This run uses the ASAP7 PDK with modified .lib files. The gates' delay, capacitance and power values were changed, so the results differ from those of the original ASAP7. The other PDK files (.lef, .gds, wire RC) are unchanged.

===== src/rtl/hbridge_pwm_decoder_pkg.sv =====
// Shared H-bridge definitions: PWM period/duty scale and the legal gate patterns used by drive and decode paths.
package hbridge_pwm_decoder_pkg;

  localparam int FREQ_NEG_POW    = 10;
  localparam int DUTY_CYCLE_SIZE = 8;

  localparam logic [3:0] GATE_OFF = 4'b0000;
  localparam logic [3:0] GATE_FWD = 4'b1001;
  localparam logic [3:0] GATE_REV = 4'b0110;

  typedef enum logic [1:0] {
    GCLASS_OFF,
    GCLASS_ACTIVE,
    GCLASS_ILLEGAL
  } gate_class_e;

  function automatic gate_class_e classify_gate(input logic [3:0] g);
    if (g == GATE_OFF) return GCLASS_OFF;
    if ((g == GATE_FWD) || (g == GATE_REV)) return GCLASS_ACTIVE;
    return GCLASS_ILLEGAL;
  endfunction

endpackage


===== src/rtl/hbridge_pwm_decoder_gate_sync_filter.sv =====
// Gate pattern synchronizer and classifier; PWM_DECODE_FILTER_EN adds a 3-sample stability filter
// so only patterns held for three consecutive samples reach the classifier.
module gate_sync_filter
  import hbridge_pwm_decoder_pkg::*;
(
  input  logic       clk,
  input  logic       reset_n,
  input  logic [3:0] gate_in,
  output logic       active,
  output logic       dir,
  output logic       illegal
);

  logic [3:0]  sync1_q;
  logic [3:0]  sync2_q;
  logic [3:0]  samp;
  gate_class_e samp_class;

  always_ff @(posedge clk or negedge reset_n) begin
    if (!reset_n) begin
      sync1_q <= '0;
      sync2_q <= '0;
    end else begin
      sync1_q <= gate_in;
      sync2_q <= sync1_q;
    end
  end

`ifdef PWM_DECODE_FILTER_EN
  logic [3:0] hist0_q;
  logic [3:0] hist1_q;
  logic [3:0] filt_q;

  // Dead-time and switching glitches never last three samples, so they never pass.
  always_ff @(posedge clk or negedge reset_n) begin
    if (!reset_n) begin
      hist0_q <= '0;
      hist1_q <= '0;
      filt_q  <= '0;
    end else begin
      hist0_q <= sync2_q;
      hist1_q <= hist0_q;
      if ((sync2_q == hist0_q) && (hist0_q == hist1_q)) begin
        filt_q <= sync2_q;
      end
    end
  end

  assign samp = filt_q;
`else
  assign samp = sync2_q;
`endif

  always_comb begin
    samp_class = classify_gate(samp);
    active     = (samp_class == GCLASS_ACTIVE);
    illegal    = (samp_class == GCLASS_ILLEGAL);
    dir        = (samp == GATE_FWD);
  end

endmodule


===== src/rtl/hbridge_pwm_decoder.sv =====
// Recovers direction, on/off and duty from an H-bridge gate pattern over 2^PERIOD_POW-cycle windows.
// Optional PWM_DECODE_FILTER_EN inserts a stability filter ahead of classification.
module hbridge_pwm_decoder
  import hbridge_pwm_decoder_pkg::*;
#(
  parameter int PERIOD_POW = FREQ_NEG_POW,
  parameter int DUTY_BITS  = DUTY_CYCLE_SIZE
) (
  input  logic                 clk,
  input  logic                 reset_n,
  input  logic [3:0]           gate_in,
  input  logic                 fault_clr,
  output logic                 meas_valid,
  output logic                 meas_dir,
  output logic                 meas_on,
  output logic [DUTY_BITS-1:0] meas_duty,
  output logic                 meas_dir_chg,
  output logic                 fault
);

  localparam int                  SHIFT   = PERIOD_POW - DUTY_BITS;
  localparam logic [PERIOD_POW-1:0] WIN_ONE = 1;

  logic s_active, s_dir, s_illegal;

  gate_sync_filter u_sync (
    .clk     (clk),
    .reset_n (reset_n),
    .gate_in (gate_in),
    .active  (s_active),
    .dir     (s_dir),
    .illegal (s_illegal)
  );

  logic [PERIOD_POW-1:0] win_cnt_q, win_cnt_d;
  logic [PERIOD_POW:0]   hi_cnt_q, hi_cnt_d, hi_sum;
  logic                  last_dir_q, last_dir_d;
  logic                  saw1_q, saw1_d, saw0_q, saw0_d;
  logic                  meas_valid_q, meas_valid_d;
  logic                  meas_on_q, meas_on_d;
  logic                  meas_dir_q, meas_dir_d;
  logic [DUTY_BITS-1:0]  meas_duty_q, meas_duty_d, duty_sat;
  logic                  meas_dir_chg_q, meas_dir_chg_d;
  logic                  fault_q, fault_d;
  logic                  win_end, saw1_now, saw0_now, last_dir_now;

  always_comb begin
    win_end      = &win_cnt_q;
    hi_sum       = hi_cnt_q + {{PERIOD_POW{1'b0}}, s_active};
    saw1_now     = saw1_q | (s_active & s_dir);
    saw0_now     = saw0_q | (s_active & ~s_dir);
    last_dir_now = s_active ? s_dir : last_dir_q;
    // A fully-on window reaches 2^PERIOD_POW, one past the duty range.
    duty_sat     = hi_sum[PERIOD_POW] ? {DUTY_BITS{1'b1}} : hi_sum[SHIFT +: DUTY_BITS];

    win_cnt_d      = win_cnt_q + WIN_ONE;
    hi_cnt_d       = hi_sum;
    saw1_d         = saw1_now;
    saw0_d         = saw0_now;
    last_dir_d     = last_dir_now;
    meas_valid_d   = win_end;
    meas_on_d      = meas_on_q;
    meas_dir_d     = meas_dir_q;
    meas_duty_d    = meas_duty_q;
    meas_dir_chg_d = meas_dir_chg_q;

    if (win_end) begin
      meas_on_d      = (hi_sum != '0);
      meas_dir_d     = (hi_sum != '0) ? last_dir_now : meas_dir_q;
      meas_duty_d    = duty_sat;
      meas_dir_chg_d = saw1_now & saw0_now;
      hi_cnt_d       = '0;
      saw1_d         = 1'b0;
      saw0_d         = 1'b0;
    end

    fault_d = s_illegal ? 1'b1 : (fault_clr ? 1'b0 : fault_q);
  end

  always_ff @(posedge clk or negedge reset_n) begin
    if (!reset_n) begin
      win_cnt_q      <= '0;
      hi_cnt_q       <= '0;
      last_dir_q     <= 1'b0;
      saw1_q         <= 1'b0;
      saw0_q         <= 1'b0;
      meas_valid_q   <= 1'b0;
      meas_on_q      <= 1'b0;
      meas_dir_q     <= 1'b0;
      meas_duty_q    <= '0;
      meas_dir_chg_q <= 1'b0;
      fault_q        <= 1'b0;
    end else begin
      win_cnt_q      <= win_cnt_d;
      hi_cnt_q       <= hi_cnt_d;
      last_dir_q     <= last_dir_d;
      saw1_q         <= saw1_d;
      saw0_q         <= saw0_d;
      meas_valid_q   <= meas_valid_d;
      meas_on_q      <= meas_on_d;
      meas_dir_q     <= meas_dir_d;
      meas_duty_q    <= meas_duty_d;
      meas_dir_chg_q <= meas_dir_chg_d;
      fault_q        <= fault_d;
    end
  end

  assign meas_valid   = meas_valid_q;
  assign meas_on      = meas_on_q;
  assign meas_dir     = meas_dir_q;
  assign meas_duty    = meas_duty_q;
  assign meas_dir_chg = meas_dir_chg_q;
  assign fault        = fault_q;

endmodule


===== config.mk =====
export PLATFORM = asap7
export DESIGN_NAME = hbridge_pwm_decoder
export DESIGN_NICKNAME = d
export VERILOG_FILES = /design/src/rtl/hbridge_pwm_decoder_pkg.sv /design/src/rtl/hbridge_pwm_decoder_gate_sync_filter.sv /design/src/rtl/hbridge_pwm_decoder.sv
export SDC_FILE = /design/constraint.sdc
export NUM_CORES = 1
export LEC_CHECK = 0
export BUFFER_PORTS_ARGS = -buffer_cell BUFx2_ASAP7_75t_R
export CORE_ASPECT_RATIO = 1.5
export CORE_MARGIN = 1
export CORE_UTILIZATION = 55
export CORNER = WC
export DETAILED_ROUTE_END_ITERATION = 10
export PLACE_DENSITY = 0.76
export SLEW_MARGIN = 20
export SYNTH_ARGS = -nofsm -noshare
export SYNTH_HDL_FRONTEND = slang
export SYNTH_SLANG_ARGS = --single-unit
export TNS_END_PERCENT = 50
export WC_NLDM_LIB_FILES = /design/modified/asap7sc7p5t_AO_RVT_SS_nldm_211120.lib /design/modified/asap7sc7p5t_INVBUF_RVT_SS_nldm_220122.lib /design/modified/asap7sc7p5t_OA_RVT_SS_nldm_211120.lib /design/modified/asap7sc7p5t_SIMPLE_RVT_SS_nldm_211120.lib /design/modified/asap7sc7p5t_SEQ_RVT_SS_nldm_220123.lib

===== constraint.sdc =====
# times in ps, capacitances in fF
create_clock -name clk -period 1371 [get_ports clk]
set_input_delay 137.1 -clock clk [delete_from_list [all_inputs] [get_ports clk]]
set_output_delay 137.1 -clock clk [all_outputs]
set_load 0.5 [all_outputs]

===== asap7_excerpts/config.mk =====
# From asap7/config.mk (excerpt)
# The design's config.mk overrides what is set with ?=.
export DONT_USE_CELLS          = *x1p*_ASAP7* *xp*_ASAP7*
export DONT_USE_CELLS          += SDF* ICG*
export IO_PLACER_H             ?= M4
export IO_PLACER_V             ?= M5
export PLACE_DENSITY ?= 0.60
export MIN_ROUTING_LAYER       ?= M2
export MIN_CLK_ROUTING_LAYER   ?= M4
export MAX_ROUTING_LAYER       ?= M7

===== asap7_excerpts/tech.lef =====
# From asap7/lef/asap7_tech_1x_201209.lef (excerpt)
LAYER M1
  TYPE ROUTING ;
  DIRECTION VERTICAL ;
  PITCH 0.036 ;
  WIDTH 0.018 ;
END M1
LAYER M2
  TYPE ROUTING ;
  DIRECTION HORIZONTAL ;
  WIDTH 0.018 ;
  PITCH 0.045 0.036 ;
END M2
LAYER M3
  TYPE ROUTING ;
  DIRECTION VERTICAL ;
  PITCH 0.036 ;
  WIDTH 0.018 ;
END M3
LAYER M4
  TYPE ROUTING ;
  DIRECTION HORIZONTAL ;
  PITCH 0.048 ;
  WIDTH 0.024 ;
END M4
LAYER M5
  TYPE ROUTING ;
  DIRECTION VERTICAL ;
  PITCH 0.048 ;
  WIDTH 0.024 ;
END M5
LAYER M6
  TYPE ROUTING ;
  DIRECTION HORIZONTAL ;
  PITCH 0.064 ;
  WIDTH 0.032 ;
END M6
LAYER M7
  TYPE ROUTING ;
  DIRECTION VERTICAL ;
  PITCH 0.064 ;
  WIDTH 0.032 ;
  TYPE ROUTING ;
  DIRECTION VERTICAL ;
END M7
# From asap7/lef/asap7sc7p5t_28_R_1x_220121a.lef (excerpt)
SITE asap7sc7p5t
  CLASS CORE ;
  SIZE 0.054 BY 0.270 ;
END asap7sc7p5t

===== asap7_excerpts/setRC.tcl =====
# From asap7/setRC.tcl (excerpt)
# Resistance in kohm and capacitance in fF, per um of wire. Final timing uses extracted values instead.
set_layer_rc -layer M2 -resistance 4.62311E-02 -capacitance 1.84542E-01
set_layer_rc -layer M3 -resistance 3.63251E-02 -capacitance 1.53955E-01
set_layer_rc -layer M4 -resistance 2.03083E-02 -capacitance 1.89434E-01
set_layer_rc -layer M5 -resistance 1.93005E-02 -capacitance 1.71593E-01
set_layer_rc -layer M6 -resistance 1.18619E-02 -capacitance 1.76146E-01
set_layer_rc -layer M7 -resistance 1.25311E-02 -capacitance 1.47030E-01
set_wire_rc -signal -resistance 3.23151E-02 -capacitance 1.73323E-01
set_wire_rc -clock -resistance 5.13971E-02 -capacitance 1.44549E-01

===== asap7_excerpts/modified/cells.lib =====
/* Modified .lib (not the original ASAP7 values) */
/* Excerpt of the modified library that the flow read. Cells: for some kinds of gate, the type with
   the most instances after synthesis (run 1). Some cells of the worst setup path after synthesis
   (run 1) are included. Some of that path's arcs have their delay table, with only the index points
   near the path's slews and loads. Of an arc's conditions, only those that set its delay on the
   path are kept. The other tables are samples, cut to their first index points. All files have the
   units and conditions of the first. Everything else is left out. */
/* /design/modified/asap7sc7p5t_AO_RVT_SS_nldm_211120.lib (modified) */
library (asap7sc7p5t_AO_RVT_SS_nldm_211120) {
  delay_model : table_lookup;
  capacitive_load_unit (1,ff);
  leakage_power_unit : "1pW";
  time_unit : "1ps";
  voltage_unit : "1V";
  nom_voltage : 0.63;
  lu_table_template (delay_template_7x7_x1) {
    variable_1 : input_net_transition;
    variable_2 : total_output_net_capacitance;
  }
  cell (AO21x1_ASAP7_75t_R) {
    area : 0.08748;
    leakage_power () {
      value : 1069.03;
    }
    pin (Y) {
      direction : output;
      function : "(A1 * A2) + (B)";
      max_capacitance : 46.08;
      timing () {
        related_pin : "A1";
        timing_sense : positive_unate;
        timing_type : combinational;
        cell_rise (delay_template_7x7_x1) {
          index_1 ("5, 10");
          index_2 ("0.72, 1.44, 2.88");
          values ( \
            "26.4928, 32.1303, 42.5168", \
            "27.8486, 33.4894, 43.8744" \
          );
        }
      }
    }
    pin (A1) {
      direction : input;
      capacitance : 0.514506;
      rise_capacitance : 0.514506;
      fall_capacitance : 0.50706;
    }
    pin (A2) {
      direction : input;
      capacitance : 0.528252;
      rise_capacitance : 0.528014;
      fall_capacitance : 0.528252;
    }
    pin (B) {
      direction : input;
      capacitance : 0.529141;
      rise_capacitance : 0.525341;
      fall_capacitance : 0.529141;
    }
  }
}
/* /design/modified/asap7sc7p5t_INVBUF_RVT_SS_nldm_220122.lib (modified) */
library (asap7sc7p5t_INVBUF_RVT_SS_nldm_211120) {
  lu_table_template (delay_template_7x7_x1) {
    variable_1 : input_net_transition;
    variable_2 : total_output_net_capacitance;
  }
  cell (BUFx3_ASAP7_75t_R) {
    area : 0.08748;
    pin (Y) {
      direction : output;
      function : "A";
      max_capacitance : 92.16;
      timing () {
        related_pin : "A";
        timing_sense : positive_unate;
        timing_type : combinational;
        cell_fall (delay_template_7x7_x1) {
          index_1 ("40, 80");
          index_2 ("5.76, 11.52");
          values ( \
            "64.5102, 78.5054", \
            "80.1423, 94.4502" \
          );
        }
      }
    }
    pin (A) {
      direction : input;
      capacitance : 0.505428;
      rise_capacitance : 0.505384;
      fall_capacitance : 0.505428;
    }
  }
  cell (BUFx6f_ASAP7_75t_R) {
    area : 0.1458;
    leakage_power () {
      value : 4130.13;
    }
    pin (Y) {
      direction : output;
      function : "A";
      max_capacitance : 184.32;
    }
    pin (A) {
      direction : input;
      capacitance : 0.962546;
      rise_capacitance : 0.962546;
      fall_capacitance : 0.961497;
    }
  }
  cell (INVx1_ASAP7_75t_R) {
    area : 0.04374;
    leakage_power () {
      value : 516.225;
    }
    pin (Y) {
      direction : output;
      function : "!A";
      max_capacitance : 46.08;
      timing () {
        related_pin : "A";
        timing_sense : negative_unate;
        timing_type : combinational;
        cell_rise (delay_template_7x7_x1) {
          index_1 ("5, 10");
          index_2 ("0.72, 1.44, 2.88");
          values ( \
            "15.7983, 23.251, 37.9671", \
            "18.6117, 26.1159, 40.8488" \
          );
        }
      }
    }
    pin (A) {
      direction : input;
      capacitance : 0.532465;
      rise_capacitance : 0.532465;
      fall_capacitance : 0.531863;
    }
  }
}
/* /design/modified/asap7sc7p5t_OA_RVT_SS_nldm_211120.lib (modified) */
library (asap7sc7p5t_OA_RVT_SS_nldm_211120) {
  lu_table_template (delay_template_7x7_x1) {
    variable_1 : input_net_transition;
    variable_2 : total_output_net_capacitance;
  }
  cell (OA21x2_ASAP7_75t_R) {
    area : 0.10206;
    pin (Y) {
      direction : output;
      function : "(A1 * B) + (A2 * B)";
      max_capacitance : 92.16;
      timing () {
        related_pin : "B";
        timing_sense : positive_unate;
        timing_type : combinational;
        when : "(A1 * !A2)";
        cell_fall (delay_template_7x7_x1) {
          index_1 ("10, 20, 40, 80");
          index_2 ("1.44, 2.88");
          values ( \
            "33.8366, 39.5345", \
            "38.5831, 44.2867", \
            "47.3942, 53.1519", \
            "60.3613, 66.4667" \
          );
        }
      }
    }
    pin (A1) {
      direction : input;
      capacitance : 0.456574;
      rise_capacitance : 0.452415;
      fall_capacitance : 0.456574;
    }
    pin (A2) {
      direction : input;
      capacitance : 0.483202;
      rise_capacitance : 0.483202;
      fall_capacitance : 0.482509;
    }
    pin (B) {
      direction : input;
      capacitance : 0.473131;
      rise_capacitance : 0.473131;
      fall_capacitance : 0.467737;
    }
  }
  cell (OAI21x1_ASAP7_75t_R) {
    area : 0.11664;
    leakage_power () {
      value : 1126.43;
    }
    pin (Y) {
      direction : output;
      function : "(!A1 * !A2) + (!B)";
      max_capacitance : 46.08;
    }
    pin (A1) {
      direction : input;
      capacitance : 0.915134;
      rise_capacitance : 0.915134;
      fall_capacitance : 0.906447;
    }
    pin (A2) {
      direction : input;
      capacitance : 0.778187;
      rise_capacitance : 0.778187;
      fall_capacitance : 0.776524;
    }
    pin (B) {
      direction : input;
      capacitance : 1.03913;
      rise_capacitance : 1.03831;
      fall_capacitance : 1.03913;
    }
  }
}
/* /design/modified/asap7sc7p5t_SIMPLE_RVT_SS_nldm_211120.lib (modified) */
library (asap7sc7p5t_SIMPLE_RVT_SS_nldm_211120) {
  lu_table_template (delay_template_7x7_x1) {
    variable_1 : input_net_transition;
    variable_2 : total_output_net_capacitance;
  }
  power_lut_template (power_template_7x7_x1) {
    variable_1 : input_transition_time;
    variable_2 : total_output_net_capacitance;
  }
  cell (AND2x2_ASAP7_75t_R) {
    area : 0.08748;
    leakage_power () {
      value : 1987.44;
    }
    pin (Y) {
      direction : output;
      function : "(A * B)";
      max_capacitance : 92.16;
      timing () {
        related_pin : "A";
        timing_sense : positive_unate;
        timing_type : combinational;
        cell_rise (delay_template_7x7_x1) {
          index_1 ("5, 10");
          index_2 ("1.44, 2.88");
          values ( \
            "44.1973, 53.0593", \
            "46.4245, 55.2822" \
          );
        }
      }
    }
    pin (A) {
      direction : input;
      capacitance : 0.545945;
      rise_capacitance : 0.545945;
      fall_capacitance : 0.533328;
    }
    pin (B) {
      direction : input;
      capacitance : 0.598273;
      rise_capacitance : 0.597663;
      fall_capacitance : 0.598273;
    }
  }
  cell (NAND2x1_ASAP7_75t_R) {
    area : 0.08748;
    leakage_power () {
      value : 703.731;
    }
    pin (Y) {
      direction : output;
      function : "(!A) + (!B)";
      max_capacitance : 46.08;
      timing () {
        related_pin : "A";
        timing_sense : negative_unate;
        timing_type : combinational;
        cell_rise (delay_template_7x7_x1) {
          index_1 ("5, 10, 20");
          index_2 ("0.72, 1.44, 2.88");
          values ( \
            "23.0972, 30.421, 44.76", \
            "25.6342, 33.0209, 47.4194", \
            "31.093, 38.4348, 52.8338" \
          );
        }
      }
    }
    pin (A) {
      direction : input;
      capacitance : 0.813911;
      rise_capacitance : 0.813911;
      fall_capacitance : 0.78533;
    }
    pin (B) {
      direction : input;
      capacitance : 0.813511;
      rise_capacitance : 0.81343;
      fall_capacitance : 0.813511;
    }
  }
  cell (NOR2x1_ASAP7_75t_R) {
    area : 0.08748;
    leakage_power () {
      value : 716.841;
    }
    pin (Y) {
      direction : output;
      function : "(!A * !B)";
      max_capacitance : 46.08;
      timing () {
        related_pin : "A";
        timing_sense : negative_unate;
        timing_type : combinational;
        cell_rise (delay_template_7x7_x1) {
          index_1 ("5, 10");
          index_2 ("0.72, 1.44, 2.88");
          values ( \
            "21.3354, 28.45, 42.5241", \
            "23.8325, 30.9999, 45.1318" \
          );
        }
      }
    }
    pin (A) {
      direction : input;
      capacitance : 0.836782;
      rise_capacitance : 0.812652;
      fall_capacitance : 0.836782;
    }
    pin (B) {
      direction : input;
      capacitance : 0.850532;
      rise_capacitance : 0.850532;
      fall_capacitance : 0.848999;
    }
  }
  cell (OR3x1_ASAP7_75t_R) {
    area : 0.08748;
    leakage_power () {
      value : 1057.53;
    }
    pin (Y) {
      direction : output;
      function : "(A) + (B) + (C)";
      max_capacitance : 46.08;
      timing () {
        related_pin : "A";
        timing_sense : positive_unate;
        timing_type : combinational;
        cell_fall (delay_template_7x7_x1) {
          index_1 ("40, 80, 160");
          index_2 ("0.72, 1.44");
          values ( \
            "77.0572, 85.7325", \
            "91.9359, 101.343", \
            "112.619, 121.981" \
          );
        }
      }
      internal_power () {
        related_pin : "C";
        rise_power (power_template_7x7_x1) {
          index_1 ("5, 10, 20");
          index_2 ("0.72, 1.44, 2.88");
          values ( \
            "0.080323, 0.083204, 0.0854764", \
            "0.0787175, 0.0815994, 0.0840247", \
            "0.0747802, 0.0772059, 0.079763" \
          );
        }
      }
    }
    pin (A) {
      direction : input;
      capacitance : 0.691966;
      rise_capacitance : 0.691966;
      fall_capacitance : 0.691033;
    }
    pin (B) {
      direction : input;
      capacitance : 0.643738;
      rise_capacitance : 0.635429;
      fall_capacitance : 0.643738;
    }
    pin (C) {
      direction : input;
      capacitance : 0.644394;
      rise_capacitance : 0.633137;
      fall_capacitance : 0.644394;
    }
  }
  cell (TIEHIx1_ASAP7_75t_R) {
    area : 0.04374;
    leakage_power () {
      value : 0.789964;
    }
    pin (H) {
      direction : output;
      function : "1";
    }
  }
  cell (XOR2x2_ASAP7_75t_R) {
    area : 0.16038;
    leakage_power () {
      value : 1711.6;
    }
    pin (Y) {
      direction : output;
      function : "(A * !B) + (!A * B)";
      max_capacitance : 92.16;
      timing () {
        related_pin : "A";
        timing_sense : positive_unate;
        timing_type : combinational;
        when : "!B";
        cell_rise (delay_template_7x7_x1) {
          index_1 ("5, 10");
          index_2 ("1.44, 2.88");
          values ( \
            "48.9189, 57.9607", \
            "51.0759, 60.0985" \
          );
        }
      }
      internal_power () {
        related_pin : "B";
        when : "!A";
        rise_power (power_template_7x7_x1) {
          index_1 ("5, 10, 20");
          index_2 ("1.44, 2.88, 5.76");
          values ( \
            "0.0892261, 0.0919552, 0.0950224", \
            "0.0886783, 0.0912975, 0.0943897", \
            "0.0879379, 0.0904527, 0.0934863" \
          );
        }
      }
    }
    pin (A) {
      direction : input;
      capacitance : 0.915035;
      rise_capacitance : 0.846188;
      fall_capacitance : 0.915035;
    }
    pin (B) {
      direction : input;
      capacitance : 0.973248;
      rise_capacitance : 0.973248;
      fall_capacitance : 0.964604;
    }
  }
}
/* /design/modified/asap7sc7p5t_SEQ_RVT_SS_nldm_220123.lib (modified) */
library (asap7sc7p5t_SEQ_RVT_SS_nldm_220123) {
  lu_table_template (delay_template_7x7) {
    variable_1 : input_net_transition;
    variable_2 : total_output_net_capacitance;
  }
  power_lut_template (passive_power_template_7x1) {
    variable_1 : input_transition_time;
  }
  cell (DFFASRHQNx1_ASAP7_75t_R) {
    area : 0.37908;
    leakage_power () {
      value : 2883.16;
    }
    pin (QN) {
      direction : output;
      function : "IQN";
      max_capacitance : 46.08;
      timing () {
        related_pin : "CLK";
        timing_sense : non_unate;
        timing_type : rising_edge;
        cell_fall (delay_template_7x7) {
          index_1 ("5, 10, 20");
          index_2 ("1.44, 2.88, 5.76");
          values ( \
            "78.9346, 91.4267, 109.511", \
            "80.5654, 93.06, 111.132", \
            "83.8021, 96.301, 114.381" \
          );
        }
      }
    }
    pin (CLK) {
      direction : input;
      capacitance : 0.368885;
      rise_capacitance : 0.368885;
      fall_capacitance : 0.368387;
      internal_power () {
        when : "(!D * !RESETN * !SETN * !QN)";
        rise_power (passive_power_template_7x1) {
          index_1 ("5, 10, 20");
          values ( \
            "0.123115, 0.122204, 0.120759" \
          );
        }
      }
    }
    pin (D) {
      direction : input;
      capacitance : 0.448639;
      rise_capacitance : 0.448639;
      fall_capacitance : 0.443439;
    }
    pin (RESETN) {
      direction : input;
      capacitance : 0.598421;
      rise_capacitance : 0.598421;
      fall_capacitance : 0.595906;
    }
    pin (SETN) {
      direction : input;
      capacitance : 0.872448;
      rise_capacitance : 0.872448;
      fall_capacitance : 0.872015;
    }
    ff (IQN,IQNN) {
      clear : "!SETN";
      clocked_on : "CLK";
      next_state : "!D";
      preset : "!RESETN";
    }
  }
}

Results with the modified .lib:
### Yosys cells after proc, flatten, opt, wreduce, memory -nomap -nowiden

Cells that the tools add are included.

* output and inout port bits: 13
* word-level logic and storage cells: 45
* bits in registers: 45
* input bits: 7

* equal/unequal tests: 4
* reduce and logical (&&, ||, !) cells: 6
* bitwise gates (word level): 6
* mux-type cells: 14
* $add $sub $neg: 2

Operators by type and width (number)
* $add 11x1->11: 1
* $mux 11: 1
* $reduce_and 11->1: 1
* $reduce_bool 11->1: 1
* $add 10x1->10 const B: 1
* $reduce_and 10->1: 1
* $mux 1: 8
* $mux 2: 4
* $mux 8: 1
* $eq 4x3->1 const B: 1
* $eq 4x4->1 const B: 1
* $logic_not 4->1: 1
* $and 1x1->1: 3
* $eq 2x1->1 const B: 1
* $eq 2x2->1 const B: 1
* $or 1x1->1: 2
* $reduce_bool 2->1: 1
* $logic_or 1x1->1: 1
* $not 1->1: 1

### Logic depth before layout (Yosys ltp)

Gate-level depths: netlist (run 1).

* depth in word-level cells: 10
* depth in mapped cells: 10
* gate-level depth less buffers: 8

### Modules after synthesis

Synthesis (run 1) repeated with hierarchy kept, for this count alone.

* cells, all modules: 182
* area total of the unflattened synthesis: 29.845 µm²

By module, submodules not included
* hbridge_pwm_decoder: cells an instance 160, area each 25.748 µm², sequential area each 14.026 µm², instances 1
* gate_sync_filter: cells an instance 22, area each 4.097 µm², sequential area each 3.033 µm², instances 1

### Least setup slack after synthesis (run 1)

Ideal clock, no wire load.

* path kind: reg-to-reg
* start point: register win_cnt_q[0]
* end point: register meas_duty_q[0], in the netlist meas_duty[0]
* required time: 1359.7 ps
* clock period less this slack: 755.2 ps
* arrival: 743.9 ps
* slack: 615.8 ps
* stages on the path, launching flop included: 9
* library setup time: 11.3 ps
* cell sequence: DFFASRHQNx1 OR3x1 OR2x2 OR3x1 OR3x1 OR3x1 BUFx3 OR3x1 OA21x2

* word-level cells in the longest chain between the ends: 1

Ends and longest elaborated chain
* start: declaration: line hbridge_pwm_decoder.sv:35 `logic [PERIOD_POW-1:0] win_cnt_q, win_cnt_d;`
* start signal: assignment: line hbridge_pwm_decoder.sv:94 `win_cnt_q <= win_cnt_d;`
* $reduce_and 10->1: line hbridge_pwm_decoder.sv:48 `win_end = &win_cnt_q;`
* end signal: assignment: line hbridge_pwm_decoder.sv:102 `meas_duty_q <= meas_duty_d;`
* end: declaration: line hbridge_pwm_decoder.sv:42 `logic [DUTY_BITS-1:0] meas_duty_q, meas_duty_d, duty_sat;`

No other way between the ends.
A chain may end at the register's enable or synchronous reset.

### Final worst setup path (run 1)

* start point: register win_cnt_q[1]
* end point: register meas_dir_chg_q, in the netlist meas_dir_chg

* word-level cells in the longest chain between the ends: 1

Ends and longest elaborated chain
* $reduce_and 10->1: line hbridge_pwm_decoder.sv:48
* end signal: assignment: line hbridge_pwm_decoder.sv:103 `meas_dir_chg_q <= meas_dir_chg_d;`
* end: declaration: line hbridge_pwm_decoder.sv:43 `logic meas_dir_chg_q, meas_dir_chg_d;`

No other way between the ends.

### Cells and area after synthesis (run 1), for the excerpt's cell types

Instances and area
* DFFASRHQNx1: number 45, area of all instances 17.059 µm²
* INVx1: number 23, area of all instances 1.006 µm²
* OR3x1: number 20, area of all instances 1.750 µm²
* XOR2x2: number 10, area of all instances 1.604 µm²
* AND2x2: number 9, area of all instances 0.787 µm²
* AO21x1: number 8, area of all instances 0.700 µm²
* NAND2x1: number 8, area of all instances 0.700 µm²
* OAI21x1: number 7, area of all instances 0.816 µm²
* OA21x2: number 6, area of all instances 0.612 µm²
* NOR2x1: number 5, area of all instances 0.437 µm²
* BUFx6f: number 2, area of all instances 0.292 µm²
* BUFx3: number 1, area of all instances 0.087 µm²
* TIEHIx1: number 1, area of all instances 0.044 µm²
* types not in the excerpt (15): number 40, area of all instances 4.505 µm²
* all cells: number 185, area of all instances 30.399 µm²

### Cell delays on the worst setup path before layout (run 1)

Ideal clock, no wire load.

* path kind: reg-to-reg
* clock arrival at the launching flip-flop: 0.0 ps

Arc by arc
* DFFASRHQNx1: timing arc CLK -> QN, transitions rise -> fall, input transition 0.0 ps, load capacitance 2.83 fF, cell delay 89.4 ps, arrival at the output 89.4 ps
* OR3x1: timing arc C -> Y, transitions fall -> fall, input transition 52.4 ps, load capacitance 2.11 fF, cell delay 97.3 ps, arrival at the output 186.7 ps
* OR2x2: timing arc B -> Y, transitions fall -> fall, input transition 52.0 ps, load capacitance 2.39 fF, cell delay 81.3 ps, arrival at the output 268.0 ps
* OR3x1: timing arc C -> Y, transitions fall -> fall, input transition 36.5 ps, load capacitance 2.75 fF, cell delay 99.6 ps, arrival at the output 367.6 ps
* OR3x1: timing arc C -> Y, transitions fall -> fall, input transition 61.6 ps, load capacitance 1.61 fF, cell delay 94.6 ps, arrival at the output 462.2 ps
* OR3x1: timing arc C -> Y, transitions fall -> fall, input transition 44.9 ps, load capacitance 1.96 fF, cell delay 94.0 ps, arrival at the output 556.2 ps
* BUFx3: timing arc A -> Y, transitions fall -> fall, input transition 49.5 ps, load capacitance 7.75 fF, cell delay 73.1 ps, arrival at the output 629.3 ps
* OR3x1: timing arc A -> Y, transitions fall -> fall, input transition 46.9 ps, load capacitance 0.47 fF, cell delay 76.5 ps, arrival at the output 705.8 ps
* OA21x2: timing arc B -> Y, transitions fall -> fall, input transition 27.9 ps, load capacitance 0.44 fF, cell delay 38.1 ps, arrival at the output 743.9 ps

* arrival: 743.9 ps
* required time: 1359.7 ps
* slack: 615.8 ps

Results with the modified .lib:
==> results of run 1 <==
[layout make-up]
| cell class | instances | share of cell area |
|---|---|---|
| inverter | 25 | 0.03094 |
| multi-input combinational | 108 | 0.3178 |
| tap | 66 | 0.05303 |
| sequential | 45 | 0.4701 |
| timing repair buffer | 23 | 0.05344 |
| clock inverter | 2 | 0.003214 |
| clock buffer | 6 | 0.01728 |
| tie | 45 | 0.05424 |
[worst max-delay path, delay by kind of cell (launching register included)]
family,cells,cell delay [ps]
compound gates,1,20
buf+inv,2,209
flops,1,111
simple gates,6,576
[layer usage]
layer / share of wire / GRT usage / up-vias / wire length (um)
M7: 0 / 0 / - / 0
M6: 0 / 0 / 0 / 0
M5: 0.021 / 0.01967 / 0 / 9
M4: 0.056 / 0.01694 / 22 / 24
M3: 0.58 / 0.1532 / 73 / 247
M2: 0.34 / 0.1264 / 962 / 144
M1: - / - / 690 / -
[synth_stat cells (3+ instances only)]
cell         number
NAND2x1           8
OA21x2            6
INVx1            23
DFFASRHQNx1      45
AND2x2            9
AO21x1            8
XOR2x2           10
XNOR2x2           4
OR2x2             7
AOI22x1           4
NOR2x1            5
AND3x1            6
OAI21x1           7
AOI21x1           3
OR3x1            20
OA211x2           3
[worst paths after layout]
path | endpoint | slack (ps) | cells after the start
hold / removal | u_sync.sync1_q[1] | 23 | 1
setup reg to reg | meas_dir_chg | 447 | 9
hold reg to reg | u_sync.samp[1] | 66 | 1
max in group asynchronous | hi_cnt_q[2] | 1136 | 4
min in group asynchronous | saw1_q | 53 | 2
setup / recovery | meas_dir_chg | 447 | 9
[logic make-up (layout without fill, tap and decap cells)]
kind of cell,count (synthesis),count (layout)
buffers and inverters,31,56
XOR/XNOR,15,15
flip-flops,45,45
other,1,45
AND/OR/NAND/NOR,61,61
AO/OA/AOI/OAI,32,32
[power groups by stage]
stage | registers (mW) | clock network [mW] | logic (mW)
after floorplan | 0.0163 | 0 | 0.00808
after global placement | 0.0167 | 0 | 0.00931
after detailed placement | 0.0167 | 0 | 0.00932
after CTS | 0.0163 | 0.0135 | 0.00939
after global routing | 0.0166 | 0.0144 | 0.0102
final | 0.0164 | 0.0132 | 0.00952
[state kept, by name, indices dropped and copies added (netlist names), 4 cells and up]
name            count
u_sync.sync1_q      4
win_cnt_q          10
u_sync.samp         4
meas_duty           8
hi_cnt_q           11
[metrics by stage]
step / instances / utilization / setup slack, ps / power [mW]
global placement: 310 / 0.6585 / 469.6 / 0.02599
global route: 320 / 0.6795 / 416.9 / 0.04109
floorplan: 229 / - / 615.8 / 0.02439
detailed placement: 310 / 0.6585 / 451.8 / 0.02606
finish: 320 / 0.6795 / 446.6 / 0.03903
CTS: 318 / 0.6724 / 447.4 / 0.03924
==> impl_metrics.ini, run 1 <==
[timing]
fmax_ghz = 1.082
slew_headroom = 0.4869
finClkSkew_ps = 12.00
holdWs_ps = 22.54
rsz0062_at_grt = no
setup_viol = 0
period_needed_ps = 924.4
final_max_slew_viol_count = 0
setup-tns-final_ps = 0
fin_crit_sh = 0.6742
worst_pin_slew_ps = 164.2
final_hold_viol_count = 0

[cells_and_area]
multiInputGateArea_um2 = 11.53
nNetsFinal = 260
area_growth_pct = 19.38
fin_area_um2 = 36.29
n_antenna_cell = 0
nFillCells = 293
layout.area.seq_um2 = 17.06
final_cell_mix = DFFASRHQNx1 (45), TIEHIx1 (45), BUFx2 (24)
drive_above_1_share = 0.2874

[setup_path]
cp_slowest_cell = INVx2
cp_max_fo = 21
cp.arrival_ps = 1036
crit_chain = OR3x1 > OR2x2 > OR3x1 > OR3x1 > OR3x1 > BUFx3 > INVx2 > AND3x1 > AOI21x1
crit_top_cell = OR3x1
reg2reg_from = win_cnt_q[1]
required_ps = 1482
critical_path_class = flip-flop to flip-flop
critPathLaunchType = flip-flop
crit_start = win_cnt_q[1]
endpoint_kind = flip-flop
slowest_delay_ps = 121

[floorplan]
die_w_um = 8.070
core_area_um2 = 53.41
dieHeight_um = 11.11
io_pins = 20
rows = 33
initial_core_util = 0.5692
dieArea_um2 = 89.62

[power]
power.clock.fraction = 0.337
pwr-share-comb = 0.244
switching_share = 0.4159
internal-power_mw = 0.02254
seqPwrFrac = 0.419
power.leakage_nw = 256.5
p_sw_mw = 0.01623
power_density_mw_per_mm2 = 1076
vdd_ir_drop_max_mv = 0.3951

[synthesis]
yosys.area.top_type_share = 0.5612
ys_top_cells_by_area = DFFASRHQNx1 (56%), OR3x1 (5.8%), XOR2x2 (5.3%)
ys_types = 28
ys_ff_latch = 45
ys.warnings.count = 1
synthFlopType = DFFASRHQNx1
synth_area_um2 = 30.40
yosysSeqAreaShare = 0.5612
synthAdderAreaFrac = 0
synth_comb_area_leader = simple AND/OR/NAND/NOR gates
yosys.area_share.simple = 0.1808
yosys.area.top_type = DFFASRHQNx1
synthArstFlopShare = 1.000
synth_compound_area_frac = 0.1189
synth-xor-area-share = 0.07962
syn_area_per_cell_um2 = 0.1643
postSynthCellCount = 185

[placement]
port_buffers = 19
finalWeightedCongestion = 0.5058
place_area_um2 = 35.17
dp_hpwl_um = 309.5

[global_route]
grt_max_degree = 46
grt_first_pass_wirelength_um = 756
grt_usage = 0.06540
gr-total-overflow = 0
first_global_vias = 1780

[routing]
dr.pass1.iters = 4
post-route-drc-count = 0
avgRoutedWirePerCell_um = 1.331
vias = 1747
wirelength_um = 426
postRouteAntennaNets = 0
drt_iter0_drc = 50
avgViaCountPerCell = 5.459

[min_path]
hold_start = gate_in[1]
hp-class = input pin to flip-flop

[clocking]
postCtsSetupBuffers = 0
cts_buffers = 5
cts_root_buffer = BUFx2
clkTransAtPathRegs_ps = 76
clk_latency_ps = 114
cts_buffer_depth = 2
ctsResizeCount = 0
cts_num_sinks = 45
postCtsHoldBufs = 0
tritoncts = done
htreeDepth = 2

[outcome]
outcome = complete, no violations

[run]
maxCapViolations = 0
Note: power is estimated with default switching activity, not from simulation.
==> inputs of run 2 (changes only) <==
--- a/config.mk
+++ b/config.mk
@@ -5,6 +5,7 @@
 export SDC_FILE = /design/constraint.sdc
 export NUM_CORES = 1
 export LEC_CHECK = 0
+export ABC_AREA = 1
 export BUFFER_PORTS_ARGS = -buffer_cell BUFx2_ASAP7_75t_R
 export CORE_ASPECT_RATIO = 1.5
 export CORE_MARGIN = 1
==> constraint.sdc (replaced) <==
# times in ps, capacitances in fF
create_clock -name clk -period 931 [get_ports clk]
set_input_delay 93.1 -clock clk [delete_from_list [all_inputs] [get_ports clk]]
set_output_delay 93.1 -clock clk [all_outputs]
set_load 0.5 [all_outputs]
Results with the modified .lib:
==> run 2 against run 1 <==
Compared with the run above: hold slack worse by 10 ps; global-route usage up 0.19 points; non-clock buffer count is 5 higher; count of clock-buffer cells in the layout is the same; register-to-register slack worse by 260 ps; power up 63%; sequential share of layout area decreased by 4.9 points; via count rose by 11%; highest routed layer unchanged; clock skew fell by 0.67 ps.
==> impl_metrics.ini, run 2 <==
[outcome]
outcome = complete, no violations

[placement]
placedCellCount = 351
dp_hpwl_um = 372.3
finalWeightedCongestion = 0.5185
port_buffers = 19

[timing]
final_hold_viol_count = 0
setup_viol = 0
rsz0062_at_grt = no
finClkSkew_ps = 11.33
fmax_ghz = 1.336
holdWs_ps = 12.30
fin_crit_sh = 0.8041
slew_headroom = 0.4339
worst_pin_slew_ps = 181.2
setup-tns-final_ps = 0
period_needed_ps = 748.6
final_max_slew_viol_count = 0

[clocking]
ctsResizeCount = 0
clkTransAtPathRegs_ps = 83
cts_num_sinks = 45
tritoncts = done
clk_latency_ps = 114
cts_root_buffer = BUFx2
cts_buffers = 5
cts_buffer_depth = 2
htreeDepth = 2

[routing]
route.m3.wl_um = 271
avgViaCountPerCell = 5.298
avgRoutedWirePerCell_um = 1.301
m4_length_um = 28
vias = 1939
postRouteAntennaNets = 0
dr.max_layer_used = M5
drt_iter0_drc = 35
post-route-drc-count = 0
wirelength_um = 476
dr.pass1.iters = 5
drt-m2-wl_um = 160

[cells_and_area]
largest_register = hi_cnt_q
n_antenna_cell = 0
finish.utilization = 0.6784
drive_above_1_share = 0.2399
stdcell_count = 366
largest_register_ffs = 11
final_cell_mix = INVx1 (48), DFFASRHQNx1 (45), TIEHIx1 (45)
nNetsFinal = 302
layout.area.seq_um2 = 17.06
area_growth_pct = 20.26
layout_commonest_cell = INVx1
nFillCells = 336
multiInputGateArea_um2 = 14.17

[synthesis]
synth_area_um2 = 33.68
ys_top_cells_by_area = DFFASRHQNx1 (51%), NOR2x1 (8.6%), INVx1 (6.2%)
yosys.area.top_type = DFFASRHQNx1
synth_top_cells_by_count = INVx1 (48), DFFASRHQNx1 (45), NOR2x1 (33)
yosys.area.top_type_share = 0.5065
synthFlopType = DFFASRHQNx1
yosysSeqAreaShare = 0.5065
yosys.area_share.simple = 0.2268
synthArstFlopShare = 1.000
synth_comb_area_leader = simple AND/OR/NAND/NOR gates
postSynthCellCount = 217
syn_area_per_cell_um2 = 0.1552
ys.warnings.count = 1
ys_types = 24
yosysMostFrequentCell = INVx1
synth_compound_area_frac = 0.1463
ys_ff_latch = 45
synthAdderAreaFrac = 0
synth-xor-area-share = 0.04762

[global_route]
first_global_vias = 1927
gr-total-overflow = 0
grt_first_pass_wirelength_um = 832
grt_max_degree = 46
grt_usage = 0.06731

[power]
pwr-share-comb = 0.313
vdd_ir_drop_max_mv = 0.5733
seqPwrFrac = 0.366
power.leakage_nw = 266.8
power.total_mw = 0.06366
internal-power_mw = 0.03243
switching_share = 0.4864
p_sw_mw = 0.03097
power.clock.fraction = 0.321
power_density_mw_per_mm2 = 1572

[min_path]
hp-class = input pin to async pin

[setup_path]
cp_max_fo = 9
required_ps = 1017
critPathLaunchType = flip-flop
endpoint_kind = flip-flop
critical_path_class = flip-flop to flip-flop
cp.arrival_ps = 834

[floorplan]
core_area_um2 = 59.71
dieHeight_um = 11.58
io_pins = 20
initial_core_util = 0.5641
die_w_um = 8.389
rows = 35
dieArea_um2 = 97.18

[run]
maxCapViolations = 0
[run 2: cell count changes after synthesis, moves of 5 or more]
| cell | before | now |
|---|---|---|
| NOR2x1 | 5 | 33 |
| NAND2x1 | 8 | 13 |
| NAND3x1 | 0 | 5 |
| INVx1 | 23 | 48 |
| OR3x1 | 20 | 0 |
| AND3x1 | 6 | 0 |
| AOI211x1 | 0 | 6 |
| OR2x2 | 7 | 0 |
| AOI21x1 | 3 | 8 |
[run 2: cell families (layout without fill, tap and decap cells)]
| group | Yosys count | count (layout) |
|---|---|---|
| and+or+nand+nor | 71 | 71 |
| other | 1 | 45 |
| AOI/OAI and AO/OA | 39 | 39 |
| xor gates and xnor gates | 10 | 10 |
| DFF | 45 | 45 |
| buffers and inverters | 51 | 86 |
[run 2: power by group through the flow]
stage | Sequential [mW] | Clock (mW) | Combinational (mW)
2_1_floorplan | 0.0235 | 0 | 0.0161
3_3_place_gp | 0.0239 | 0 | 0.0191
3_5_place_dp | 0.0239 | 0 | 0.0192
4_1_cts | 0.0233 | 0.0209 | 0.0196
5_1_grt | 0.0236 | 0.0220 | 0.0213
6_report | 0.0233 | 0.0204 | 0.0199
[run 2: final timing paths]
kind / startpoint / to / slack (ps) / cells after the start
setup reg to reg: u_sync.samp[3] / meas_dir / 182 / 11
hold reg to reg: u_sync.sync1_q[1] / u_sync.samp[1] / 65 / 1
hold / removal: reset_n / u_sync.sync1_q[0] / 12 / 2
max in group asynchronous: reset_n / meas_duty[2] / 797 / 3
setup / recovery: u_sync.samp[3] / meas_dir / 182 / 11
min in group clk: gate_in[1] / u_sync.sync1_q[1] / 14 / 2
[run 2: what timing repair did]
item,4_1_cts,5_1_grt
hold buffers,5,0
hold endpoints to repair,5,0
setup buffers,0,0
[run 2: worst max-delay path: stages (launching register included)]
cell and delay (ps):
DFFASRHQNx1 104, NAND2x1 41, INVx1 37, NAND2x1 78, AOI21x1 90, NAND3x2 94, INVx1 47, NAND2x1 62
AOI211x1 46, NAND3x1 56, AOI21x1 33, NOR2x2 28
[run 2: cell type report]
type | count | share of cell area
flip-flops and latches | 45 | 0.4212
multi-input cells | 120 | 0.3499
inverters | 50 | 0.05580
repair buffers | 28 | 0.05472
well taps | 70 | 0.05040
tie cells | 45 | 0.04860
clock buffers | 6 | 0.01548
clock inverters | 2 | 0.003960
[run 2: metal layers]
layer,GRT usage,vias up
M7,0,-
M6,0,0
M4,0.01926,18
M5,0.02374,0
M1,-,767
M2,0.1275,1083
M3,0.1554,71
[run 2: through the flow]
step | worst slack, ps | cell area, um^2
2_1_floorplan | 244.7 | 35.60
3_3_place_gp | 206.0 | 39.06
3_5_place_dp | 201.0 | 39.06
4_1_cts | 182.2 | 40.21
5_1_grt | 130.0 | 40.50
6_report | 182.4 | 40.50
